<file path="config.mk">
export PLATFORM = asap7
export DESIGN_NAME = button_pulse_conditioner
export DESIGN_NICKNAME = d
export VERILOG_FILES = /design/src/rtl/button_pulse_conditioner.sv
export SDC_FILE = /design/constraint.sdc
export NUM_CORES = 1
export LEC_CHECK = 0
export ABC_CLOCK_PERIOD_IN_PS = 470
export BUFFER_PORTS_ARGS = -buffer_cell BUFx2_ASAP7_75t_R
export CAP_MARGIN = 20
export CORE_ASPECT_RATIO = 1.75
export CORE_MARGIN = 0.5
export CORE_UTILIZATION = 35
export CORNER = BC
export DETAILED_ROUTE_END_ITERATION = 10
export GPL_TIMING_DRIVEN = 1
export HOLD_SLACK_MARGIN = 3.0
export SYNTH_ARGS = -nofsm -noshare
export SYNTH_HDL_FRONTEND = slang
export SYNTH_SLANG_ARGS = --single-unit
export TNS_END_PERCENT = 10
</file>
<file path="constraint.sdc">
# times in ps, capacitances in fF
create_clock -name clk -period 470 [get_ports clk]
set_clock_uncertainty 5 [all_clocks]
set_input_delay 47 -clock clk [delete_from_list [all_inputs] [get_ports clk]]
set_output_delay 47 -clock clk [all_outputs]
set_load 5 [all_outputs]
</file>
<file path="src/rtl/button_pulse_conditioner.sv">
// Synchronises, debounces and edge-conditions the up/down select buttons.
// Emits one-cycle press and auto-repeat pulses; pressing both buttons together blocks all pulses.
module button_pulse_conditioner #(
    parameter int DEBOUNCE_CYCLES = 500000,
    parameter int REPEAT_DELAY    = 25000000,
    parameter int REPEAT_PERIOD   = 5000000,
    parameter bit ACTIVE_LOW      = 1'b1
) (
    input  logic clk,
    input  logic rst,
    input  logic upButtonRaw,
    input  logic downButtonRaw,
    output logic upPulse,
    output logic downPulse,
    output logic upLevel,
    output logic downLevel
);

    localparam int DW   = (DEBOUNCE_CYCLES > 1) ? $clog2(DEBOUNCE_CYCLES) : 1;
    localparam int RMAX = (REPEAT_DELAY > REPEAT_PERIOD) ? REPEAT_DELAY : REPEAT_PERIOD;
    localparam int RW   = (RMAX > 1) ? $clog2(RMAX) : 1;

    localparam logic [DW-1:0] DB_LAST  = DW'(DEBOUNCE_CYCLES - 1);
    localparam logic [RW-1:0] RD_LAST  = RW'(REPEAT_DELAY - 1);
    localparam logic [RW-1:0] RP_LAST  = RW'(REPEAT_PERIOD - 1);

    typedef enum logic [1:0] {
        IDLE,
        HOLD,
        REPEAT
    } state_t;

    logic [1:0] raw;
    logic [1:0] sync1;
    logic [1:0] sync2;
    logic [1:0] level;
    logic [1:0] level_nx;
    logic [1:0] pulse_q;
    logic       both_now;
    logic       both_nx;

    // After polarity correction, 1 always means pressed.
    assign raw = {downButtonRaw, upButtonRaw} ^ {2{ACTIVE_LOW}};

    always_ff @(posedge clk) begin
        if (rst) begin
            sync1 <= '0;
            sync2 <= '0;
        end else begin
            sync1 <= raw;
            sync2 <= sync1;
        end
    end

    assign both_now = level[0] & level[1];
    assign both_nx  = level_nx[0] & level_nx[1];

    for (genvar b = 0; b < 2; b++) begin : g_btn
        logic          lvl;
        logic          lvl_d;
        logic          lvl_nx;
        logic [DW-1:0] dcnt;
        logic [DW-1:0] dcnt_nx;
        state_t        state;
        state_t        state_nx;
        logic [RW-1:0] rcnt;
        logic [RW-1:0] rcnt_nx;
        logic          fire;

        always_comb begin
            lvl_nx  = lvl;
            dcnt_nx = '0;
            if (sync2[b] != lvl) begin
                if (dcnt == DB_LAST) begin
                    lvl_nx = sync2[b];
                end else begin
                    dcnt_nx = dcnt + 1'b1;
                end
            end
        end

        always_ff @(posedge clk) begin
            if (rst) begin
                lvl   <= 1'b0;
                lvl_d <= 1'b0;
                dcnt  <= '0;
            end else begin
                lvl   <= lvl_nx;
                lvl_d <= lvl;
                dcnt  <= dcnt_nx;
            end
        end

        assign level[b]    = lvl;
        assign level_nx[b] = lvl_nx;

        always_ff @(posedge clk) begin
            if (rst) begin
                state      <= IDLE;
                rcnt       <= '0;
                pulse_q[b] <= 1'b0;
            end else begin
                state      <= state_nx;
                rcnt       <= rcnt_nx;
                // Gate on next levels so no pulse lands in a both-pressed cycle.
                pulse_q[b] <= fire & ~both_nx;
            end
        end

        always_comb begin
            state_nx = state;
            rcnt_nx  = '0;
            unique case (state)
                IDLE: begin
                    if (lvl && !lvl_d && !both_now) begin
                        state_nx = HOLD;
                    end
                end
                HOLD: begin
                    if (!lvl || both_now) begin
                        state_nx = IDLE;
                    end else if (rcnt == RD_LAST) begin
                        state_nx = REPEAT;
                    end else begin
                        rcnt_nx = rcnt + 1'b1;
                    end
                end
                REPEAT: begin
                    if (!lvl || both_now) begin
                        state_nx = IDLE;
                    end else if (rcnt != RP_LAST) begin
                        rcnt_nx = rcnt + 1'b1;
                    end
                end
                default: begin
                    state_nx = IDLE;
                end
            endcase
        end

        always_comb begin
            fire = 1'b0;
            unique case (state)
                IDLE:    fire = lvl && !lvl_d && !both_now;
                HOLD:    fire = lvl && !both_now && (rcnt == RD_LAST);
                REPEAT:  fire = lvl && !both_now && (rcnt == RP_LAST);
                default: fire = 1'b0;
            endcase
        end
    end

    assign upPulse   = pulse_q[0];
    assign downPulse = pulse_q[1];
    assign upLevel   = level[0];
    assign downLevel = level[1];

endmodule

</file>
Word level (Yosys, flattened, before mapping)
Index checks and enable logic that the tools add are counted.
{"block": "word_totals", "reg_bits": 102, "in_bits": 4, "out_inout_bits": 4}
{"block": "op_classes", "n_addsub": 4, "n_eq_ne": 20, "n_mux": 26, "bitwise": 8, "n_reduce_logical": 23}
{"op": "$mux W25", "n": 8}
{"op": "$pmux W25 S2", "n": 2}
{"op": "$add A25 B1 Y25 const B", "n": 2}
{"op": "$eq A25 B23 Y1 const B", "n": 2}
{"op": "$eq A25 B25 Y1 const B", "n": 2}
{"op": "$ne A25 B23 Y1 const B", "n": 2}
{"op": "$add A19 B1 Y19 const B", "n": 2}
{"op": "$eq A19 B19 Y1 const B", "n": 2}
{"op": "$mux W2", "n": 8}
{"op": "$pmux W2 S3", "n": 2}
{"op": "$logic_and A1 B1 Y1", "n": 10}
{"op": "$ne A2 B2 Y1 const B", "n": 4}
{"op": "$ne A3 B3 Y1 const B", "n": 2}
{"op": "$pmux W1 S3", "n": 2}
{"op": "$reduce_and A3 Y1", "n": 2}
{"op": "$reduce_or A3 Y1", "n": 2}
{"op": "$logic_not A1 Y1", "n": 5}
{"op": "$and A1 B1 Y1", "n": 4}
{"op": "$eq A2 B1 Y1 const B", "n": 2}
{"op": "$eq A2 B2 Y1 const B", "n": 2}
{"op": "$logic_not A2 Y1", "n": 2}
{"op": "$mux W1", "n": 4}
{"op": "$not A1 Y1", "n": 3}
{"op": "$logic_or A1 B1 Y1", "n": 2}
{"op": "other kinds (2)", "n": 3}

Longest topological paths before layout
Gate-level depths: netlist (run 1).
{"block": "depth", "depth_word": 6, "mapped_depth": 8, "mapped_depth_nobuf": 6}

Worst setup path before layout (run 1)
Ideal clock, no wire load.
{"block": "synth_timing", "path_type": "register to register", "from": "register g_btn[1].dcnt[0]", "to": "register g_btn[1].dcnt[18]", "arrival_ps": 245.6, "setup_slack_ps": 204.5, "path_stages_with_launch": 7, "path_buffers": 0, "cell_sequence": "DFFHQNx1 -> OR5x2 -> OR4x2 -> OR4x2 -> OR5x1 -> XOR2x2 -> AND2x4"}
{"block": "synth_via", "elab_chain_cells": 2, "elab_cells_between_ends": 3, "cone_classes": "add/sub (1); eq/ne (1); reduce/logical (1)"}
{"element": "start, declared", "line": "62", "rtl": "logic [DW-1:0] dcnt;"}
{"element": "start signal, assigned", "line": "90", "rtl": "dcnt <= dcnt_nx;"}
{"element": "parallel branches: the longest is 2 deep, another holds $add A19 B1 Y19"}
Parallel ways; which one is timed is not known.
A chain may end at the register's enable or synchronous reset.

Worst setup path in the final report (run 1)
{"block": "layout_timing", "from": "register g_btn[0].rcnt[0]", "to": "register g_btn[0].rcnt[22]"}
{"block": "layout_via", "elab_chain_cells": 4, "elab_cells_between_ends": 8, "cone_classes": "add/sub (1); eq/ne (2); mux (5)"}
{"element": "start, declared", "line": "66", "rtl": "logic [RW-1:0] rcnt;"}
{"element": "start signal, assigned", "line": "104", "rtl": "rcnt <= rcnt_nx;"}
{"element": "$add A25 B1 Y25 (tied with other cells)", "line": "125, 132"}
{"element": "$mux W25, on equally long branches", "line": "131, 122"}
{"element": "$mux W25, on equally long branches", "line": "129, 120"}
{"element": "$pmux W25 S2 (*)", "line": "113", "rtl": "unique case (state)"}
Mark *: on every way between the ends. The rest lies on a longest branch, timed or not.

==> impl_results.md, run 1 <==
* Final period util at 57.9%
* Initial Utilization at ~36%
* Tmin final at roughly 270 ps
* Gate power share at less than 1%
* Via count at a little under 4000
* Root Driver: BUFx4
* Fraction of power consumed by the clock network at between 40 and 50%
* RSZ-0062 raised after global routing: no
* R2R Setup Slk at 198 ps
* Sequential Power Share at roughly 55%
* Yosys top cell area share at 45.5%
* Port buffer count at 7
* P per Cell Area at 8220 nW/um2
* Sw Ratio at 20.5%
* Placed cell area at roughly 69 um2
* Largest net degree at the start of global routing at 26
* Slew Viols, Final at 0
* Synth Cell Area at 65.4 um2
* P&R area growth vs syn at 10.0%
* GRT overflow at 0
* Synth Instances at 466
* Status: finished clean
* Worst-case clock buffer depth at 2
* Antenna Violating Nets Remaining at 0
* Final instance area at between 70 and 80 um2
* Placer Congestion at between 0.5 and 0.6
* Yosys warns at 1
* Clock sink count at approximately 100
* Core ar. at roughly 180 um2
* Req. time, crit path at slightly above 500 ps
* DP Cell Count at 592
* Static Leak at 42.9 nW
* Fin Hold WS at 6.69 ps
* Synth cell types at 32
* Nets at 477
* 1st-iter DRT viols at 40
* Peak supply drop at 2.47 mV
* FF+latch area at 29.7 um2
* CTS tree: done
* Die footprint at approximately 220 um2
* Worst-Margin Slew at 94.1 ps
* # diodes at 0
* Slew HR at 70.6%
* DP Wirelength at 701 um
* CTS Buf Count at 9
* Worst Hold Class: in -> reg
* Clock Pin Slew Worst Setup and Hold Paths at 23 ps
* Max-cap viol count at 0
* Highest Clock Rate at 3.67 GHz
* H-tree depth at 3
* Post-synth net total at 470
* Crit end category: flop
* Final core utilization at 39.3%
* CP Data Arrival Time at roughly 320 ps
* Fillers at 860
* Height of the die at 19.1 um
* Drc violations at 0
* Post-synthesis sequential area ratio at 45.5%
* GRT Total Usage at 5.72%
* FP Rows at between 60 and 70
* Synth area leader: DFFHQNx1
* Max FO, Critical Path at 25
* Via density at 6.30
* Multi-input gate area at 33.7 um2
* Switching Power at about 0.00012 W
* Pint at between 0.0004 and 0.0005 W
* Post-CTS Setup Inserts at 0
* Routed wire per std cell at around 1.6 um
* Share of layout cells above drive strength 1 at 25.7%
* #FFs+latches synth at slightly above 100
* First-pass DRT Iterations at 4
* I/O pin cnt at 8
* Total Routed Length at 960 um
* # setup viols final at 0
* Sum of negative setup slack at 0 ps
* Crit path kind: reg -> reg
* Vias in the first global route at between 3000 and 4000
* Die W at 11.3 um
* Worst skew pair latency at 51 ps
* Syn avg cell area at 0.140 um2
* CP Launch Type: flop
* Resized Gates After CTS at 0
* First-pass GRT wire length at 1610 um
* Final Instance Count excl. Fillers at just over 600
* Synth area leaders: DFFHQNx1 (46%), AND3x1 (9.4%), XOR2x2 (6.4%)
* Final hold vios at 0
-- layer usage --
metal	GRT usage, %	up-vias	wire length, um
M7	0	-	0
M6	0	0	0
M5	2.02	0	20
M4	1.57	14	37
M3	13.2	97	556
M2	10.6	2098	346
M1	-	1632	-
-- cells in the final DEF, fill, tap and decap left out --
cell / Yosys / routed
OA31x2: 1 / 1
OR2x4: 2 / 2
OR4x2: 3 / 3
NAND2x1: 43 / 43
BUFx4f: 1 / 1
OR5x2: 1 / 1
OA21x2: 6 / 6
AND2x2: 32 / 32
AND2x4: 2 / 2
CKINVDCx5p33: 0 / 2
NOR3x1: 3 / 3
AND4x1: 10 / 10
BUFx24: 0 / 3
OR3x1: 34 / 34
XNOR2x2: 5 / 5
BUFx4: 0 / 9
BUFx2: 11 / 10
XOR2x2: 26 / 26
OR3x4: 3 / 3
AOI21x1: 1 / 1
OR4x1: 17 / 17
INVx1: 21 / 21
OA211x2: 1 / 1
AO21x1: 3 / 3
AND5x1: 1 / 1
OR2x2: 14 / 14
OR5x1: 11 / 11
AO22x2: 1 / 1
NAND3x1: 2 / 2
OR3x2: 1 / 1
DFFHQNx1: 102 / 102
AND3x1: 70 / 70
OAI21x1: 23 / 23
NOR2x1: 14 / 14
-- layout make-up --
class	count	area share, %
clock inverter	2	0.892
clock buffer	14	3.37
tap	132	5.35
multi-input combinational	330	46.8
sequential	102	41.4
timing repair buffer	9	0.912
inverter	21	1.28
-- critical path: stages, from the launching register on --
cell and delay, ps:
DFFHQNx1 51, OR5x1 43, OR5x1 37, OR4x1 34
AND3x1 16, OA21x2 35, OA211x2 43
-- through the flow --
stage,worst slack [ps],total power (W)
2_1_floorplan,204,0.000343
3_3_place_gp,198,0.000344
3_5_place_dp,196,0.000344
4_1_cts,199,0.000595
5_1_grt,193,0.000602
6_report,198,0.000591
-- power groups by stage --
stage / sequential (W) / combinational (W) / clock, W
floorplan: 0.000339 / 0.00000397 / 0
global placement: 0.000339 / 0.00000472 / 0
detailed placement: 0.000339 / 0.00000471 / 0
CTS: 0.000326 / 0.00000509 / 0.000264
global route: 0.000326 / 0.00000531 / 0.000271
finish: 0.000326 / 0.00000502 / 0.000260
-- flip-flops by register name, summed over array words and instances (netlist names), 2 cells and up --
register and count:
sync2 2, g_btn.state 4, g_btn.dcnt 38, g_btn.rcnt 50, sync1 2, g_btn.lvl_d 2
-- cell usage after synthesis --
cell type,n
NAND2x1,43
AND2x4,2
DFFHQNx1,102
OA21x2,6
AO21x1,3
NOR3x1,3
OR2x2,14
AOI21x1,1
OR4x2,3
OR2x4,2
OR3x4,3
INVx1,21
OR4x1,17
AND4x1,10
AND3x1,70
BUFx2,11
BUFx3,1
BUFx4f,1
OR5x2,1
OA31x2,1
AND2x2,32
AO22x2,1
OA211x2,1
AND5x1,1
OR3x1,34
XNOR2x2,5
OAI21x1,23
OR3x2,1
XOR2x2,26
OR5x1,11
NOR2x1,14
NAND3x1,2
-- logic make-up (layout without fill, tap and decap cells) --
logic type      Yosys count  in the layout  synth area share [%]
buf+inv                  34             46                  2.94
xor+xnor                 31             31                  7.61
flops                   102            102                  45.5
simple gates            263            263                  37.6
compound gates           36             36                  6.36
-- what timing repair did --
item,CTS,global route
hold endpoints to repair,2,0
hold buffers,2,0
endpoints found under the setup margin,0,0
-- worst paths after layout --
path,start,endpoint,depth (start not counted)
max,g_btn[0].rcnt[0]$_SDFF_PP0_,g_btn[0].rcnt[22]$_SDFF_PP0_,6
min,upButtonRaw,sync1[0]$_SDFF_PP0_,3
max reg2reg,g_btn[0].rcnt[0]$_SDFF_PP0_,g_btn[0].rcnt[22]$_SDFF_PP0_,6
min reg2reg,sync1[1]$_SDFF_PP0_,sync2[1]$_SDFF_PP0_,1
Note: power is estimated with default switching activity, not from simulation.
==> run 2: changes to the inputs <==
Settings changed: ABC_CLOCK_PERIOD_IN_PS 470 to 280.
Clock period 470 ps to 280 ps, I/O delays scaled along.
==> run 2 against run 1 <==
Effect of this change: final cell count up 2.8%; die area is the same; register-to-register slack got worse by 180 ps; flip-flop and latch count is the same; core utilization rose by 0.55 points; clock-buffer cell count fell by 1; hold slack got worse by 1.2 ps; critical path depth did not move; worst setup slack worse by 180 ps; non-clock buffer count grew 17; final area up 1.4%; first-iteration DRC count up 45%; critical path type unchanged.
==> impl_results.md, run 2 (synthesized netlist as in run 1, its figures left out) <==
* Gate power share at 1.1%
* Top flop regs: g_btn.rcnt x50, g_btn.dcnt x38, g_btn.state x4
* Crit path kind: reg -> reg
* Resized Gates After CTS at 0
* CTS Buf Count at 9
* Max reg flops at 50
* DP Cell Count at 603
* CP Data Arrival Time at 302 ps
* Die W at 11.3 um
* Tmin final at 264 ps
* Placed cell area at 69.7 um2
* Placer Congestion at ~0.53
* First-pass GRT wire length at 1670 um
* Nets at 494
* First-pass DRT Iterations at 4
* Worst-case clock buffer depth at 2
* DP Wirelength at 703 um
* GR Layer Usage M2 at between 10% and 20%
* Tot Pwr at ~0.00099 W
* Worst skew pair latency at 51 ps
* Final period util at 94.3%
* Fin Hold WS at 5.47 ps
* Slew HR at around 71%
* Sequential Power Share at 55.2%
* Vias in the first global route at 3891
* Largest net degree at the start of global routing at 19
* Status: finished clean
* # diodes at 0
* Routed wire per std cell at 1.54 um
* GRT Total Usage at 5.94%
* CP Launch Type: flop
* RSZ-0062 raised after global routing: no
* Static Leak at between 40 and 50 nW
* Slew Viols, Final at 0
* FP Rows at 66
* Worst Hold Class: in -> reg
* Most frequent cells in the layout: DFFHQNx1 (102), AND3x1 (70), NAND2x1 (43)
* I/O pin cnt at 8
* Root Driver: BUFx4
* GRT busiest layer: M3
* Fraction of power consumed by the clock network at 43.7%
* Final hold vios at 0
* Peak supply drop at 4.53 mV
* # setup viols final at 0
* Sw Ratio at between 20% and 30%
* Antenna Violating Nets Remaining at 0
* Highest Clock Rate at roughly 3.8 GHz
* GRT overflow at 0
* Via count at between 3000 and 4000
* Total Routed Length at slightly below 1000 um
* Die footprint at 216 um2
* Pint at 0.000784 W
* Clock sink count at between 100 and 150
* P&R area growth vs syn at 11.6%
* GR M4 Demand/Resource at under 10%
* Core ar. at roughly 180 um2
* Top reg by flops: g_btn.rcnt
* Initial Utilization at 35.7%
* H-tree depth at 3
* Req. time, crit path at 318 ps
* Leading cell type in the layout, fill and taps excluded: DFFHQNx1
* Share of layout cells above drive strength 1 at 28.3%
* GR Util M3 at a little over an eighth
* Worst-Margin Slew at 93.2 ps
* Clock Pin Slew Worst Setup and Hold Paths at 24 ps
* Via density at between 6 and 7
* Sum of negative setup slack at 0 ps
* Crit end category: flop
* Final instance area at 72.9 um2
* Switching Power at 0.000206 W
* P per Cell Area at 13600 nW/um2
* 1st-iter DRT viols at 58
* Max-cap viol count at 0
* Drc violations at 0
* Height of the die at 19.1 um
* Max FO, Critical Path at 6
* Port buffer count at 7
* CTS tree: done
* Final Instance Count excl. Fillers at 627
==> run 2: changes by cell type in the layout (fill, tap and decap cells not counted), sizes merged <==
cell,delta
BUF,+16
INV,+3
CKINVDC,-2
==> run 2: final timing paths <==
check,start,endpoint,slack [ps],depth (start not counted)
setup / recovery,g_btn[1].dcnt[0]$_SDFF_PP0_,g_btn[1].dcnt[18]$_SDFF_PP0_,16,6
hold / removal,rst,sync1[0]$_SDFF_PP0_,5,4
setup reg to reg,g_btn[1].dcnt[0]$_SDFF_PP0_,g_btn[1].dcnt[18]$_SDFF_PP0_,16,6
hold reg to reg,sync1[1]$_SDFF_PP0_,sync2[1]$_SDFF_PP0_,29,1
==> run 2: what timing repair did <==
| action | 4_1_cts | 5_1_grt |
|---|---|---|
| hold buffers | 8 | 0 |
| setup buffers | 0 | 0 |
| endpoints found under the hold margin | 8 | 0 |
==> run 2: power by group through the flow <==
stage          Combinational (W)  Clock [W]  Sequential [W]
3_3_place_gp          0.00000829          0        0.000569
2_1_floorplan         0.00000665          0        0.000569
4_1_cts                0.0000108   0.000439        0.000547
5_1_grt                0.0000114   0.000453        0.000547
6_report               0.0000108   0.000433        0.000547
3_5_place_dp          0.00000836          0        0.000569
==> run 2: layout make-up <==
type | instances | area [um2]
Fill cell | 848 | 110
Multi-Input combinational cell | 330 | 33.7
Inverter | 21 | 0.919
Clock buffer | 13 | 2.30
Timing Repair Buffer | 26 | 2.11
Tap cell | 132 | 3.85
Clock inverter | 3 | 0.306
Sequential cell | 102 | 29.7
==> run 2: critical path, stage by stage (launching register included) <==
cell and delay [ps]:
DFFHQNx1 52, OR5x2 40, OR4x2 38, OR4x2 41, OR5x1 38, XOR2x2 27, AND2x4 13
==> run 2: metrics by stage <==
stage	setup slack, ps	utilization [%]
2_1_floorplan	14.5	-
3_3_place_gp	18.5	38.1
3_5_place_dp	15.6	38.1
4_1_cts	17.2	39.9
5_1_grt	12.8	39.9
6_report	15.9	39.9
==> run 2: per-layer routing <==
| metal | vias to the layer above | routed length, um |
|---|---|---|
| M1 | 1666 | - |
| M2 | 2135 | 368 |
| M3 | 84 | 544 |
| M4 | 15 | 32 |
| M5 | 0 | 20 |
| M6 | 0 | 0 |
| M7 | - | 0 |
==> run 3: changes to the inputs <==
Settings changed: ABC_CLOCK_PERIOD_IN_PS 280 to 254, GPL_ROUTABILITY_DRIVEN set to 0, REMOVE_ABC_BUFFERS set to 1.
Clock period 280 ps to 254 ps, I/O delays scaled along.
==> run 3 against run 2 <==
Effect of this change: worst setup slack lost 6.6 ps; via count grew 3.8%; critical path depth is the same; final area grew 2.8%; critical endpoint is now g_btn[0].rcnt[21]$_SDFF_PP0_; sequential share of layout area shrank 1.1 points; global-route usage grew 0.31 points; sequential power grew 10%; non-clock buffer count grew 25; total power grew 2.8%.
==> impl_results.md, run 3 (synthesized netlist as in run 1, its figures left out) <==
* Status: finished clean
* GRT Total Usage at 6.24%
* Final period util at 96.4%
* First-pass GRT wire length at 1760 um
* FF+latch area at 29.7 um2
* Highest Clock Rate at 4.09 GHz
* Top flop regs: g_btn.rcnt x50, g_btn.dcnt x38, g_btn.state x4
* Crit path kind: reg -> reg
* Max FO, Critical Path at 5
* Most frequent cells in the layout: DFFHQNx1 (102), AND3x1 (70), NAND2x1 (43)
* Worst Hold Class: in -> reg
* Height of the die at 19.1 um
* GR Util M3 at 14.1%
* Die footprint at 216 um2
* Clock sink count at roughly 100
* Max-cap viol count at 0
* Worst skew pair latency at 52 ps
* Top reg by flops: g_btn.rcnt
* Peak supply drop at 5.24 mV
* # setup viols final at 0
* Via density at roughly 6.2
* # diodes at 0
* Static Leak at 48.1 nW
* Die W at 11.3 um
* Clock Pin Slew Worst Setup and Hold Paths at 25 ps
* Post-CTS Setup Inserts at 0
* FP Rows at 66
* Leading cell type in the layout, fill and taps excluded: DFFHQNx1
* GRT busiest layer: M3
* Final core utilization at 41.0%
* RSZ-0062 raised after global routing: no
* Initial Utilization at ~36%
* Worst-Margin Slew at 91.7 ps
* Max reg flops at 50
* DP Wirelength at ~760 um
* CP Launch Type: flop
* Nets at just over 500
* Req. time, crit path at 292 ps
* H-tree depth at 3
* Root Driver: BUFx4
* Port buffer count at 7
* GRT overflow at 0
* Slew HR at 71.4%
* CTS Buf Count at 9
* Antenna Violating Nets Remaining at 0
* Fillers at 889
* Worst-case clock buffer depth at 2
* Total Routed Length at 1020 um
* Sum of negative setup slack at 0 ps
* Largest net degree at the start of global routing at 20
* CTS tree: done
* P&R area growth vs syn at 14.7%
* Vias in the first global route at 4128
* 1st-iter DRT viols at 60
* I/O pin cnt at 8
* Slew Viols, Final at 0
* Crit end category: flop
* GR M4 Demand/Resource at 1.68%
* Final hold vios at 0
* Routed wire per std cell at roughly 1.6 um
* Tmin final at 245 ps
* Via count at 4050
* GR Layer Usage M2 at 12.1%
* First-pass DRT Iterations at 3
* Core ar. at 183 um2
* Drc violations at 0
* Share of layout cells above drive strength 1 at 31.7%
* P per Cell Area at ~14000 nW/um2
* CP Data Arrival Time at 283 ps
* Multi-input gate area at 33.7 um2
==> run 3: cell type report <==
type                       count  share of cell area, %
timing repair buffer          51                   5.72
tap                          132                   5.14
inverter                      21                   1.23
sequential                   102                   39.7
clock inverter                 6                   1.48
clock buffer                  10                   1.81
multi-input combinational    330                   45.0
==> run 3: worst paths after layout <==
check | slack, ps | cells after the start | from | end
worst max-delay path | 9 | 6 | g_btn[0].rcnt[4]$_SDFF_PP0_ | g_btn[0].rcnt[21]$_SDFF_PP0_
worst min-delay path | 7 | 5 | upButtonRaw | sync1[0]$_SDFF_PP0_
worst max register to register | 9 | 6 | g_btn[0].rcnt[4]$_SDFF_PP0_ | g_btn[0].rcnt[21]$_SDFF_PP0_
worst min register to register | 27 | 1 | sync1[0]$_SDFF_PP0_ | sync2[0]$_SDFF_PP0_
==> run 3: what timing repair did <==
| action | CTS | global route |
|---|---|---|
| endpoints found under the hold margin | 9 | 0 |
| hold buffers | 9 | 0 |
| gates resized for setup | 0 | 0 |
==> run 3: stage by stage <==
stage | instances | worst slack, ps | power (W) | cell area (um2) | hold WS (ps)
after floorplan | 453 | -11.5 | 0.000633 | 64.4 | 15.6
after global placement | 627 | 12.6 | 0.000637 | 71.8 | 28.0
after detailed placement | 627 | 8.42 | 0.000637 | 71.8 | 28.2
after CTS | 652 | 9.68 | 0.00102 | 75.0 | 5.45
after global routing | 652 | 4.83 | 0.00104 | 75.0 | 5.36
final | 652 | 9.24 | 0.00102 | 75.0 | 7.42
==> run 3: power breakdown <==
part,switching (W),internal [W]
clock network,0.000242,0.000161
logic,0.00000623,0.00000602
registers,0.00000101,0.000602
total,0.000249,0.000769
==> run 3: metal layers <==
layer,vias up,wire length (um)
M7,-,0
M6,0,0
M5,0,21
M4,17,32
M3,78,581
M2,2239,388
M1,1716,-
==> run 3: critical path: stages (launching register included) <==
cell and delay [ps]:
DFFHQNx1 42, OR5x1 45, OR5x1 43, OR2x2 21
OR5x1 39, XOR2x2 27, AND2x2 14
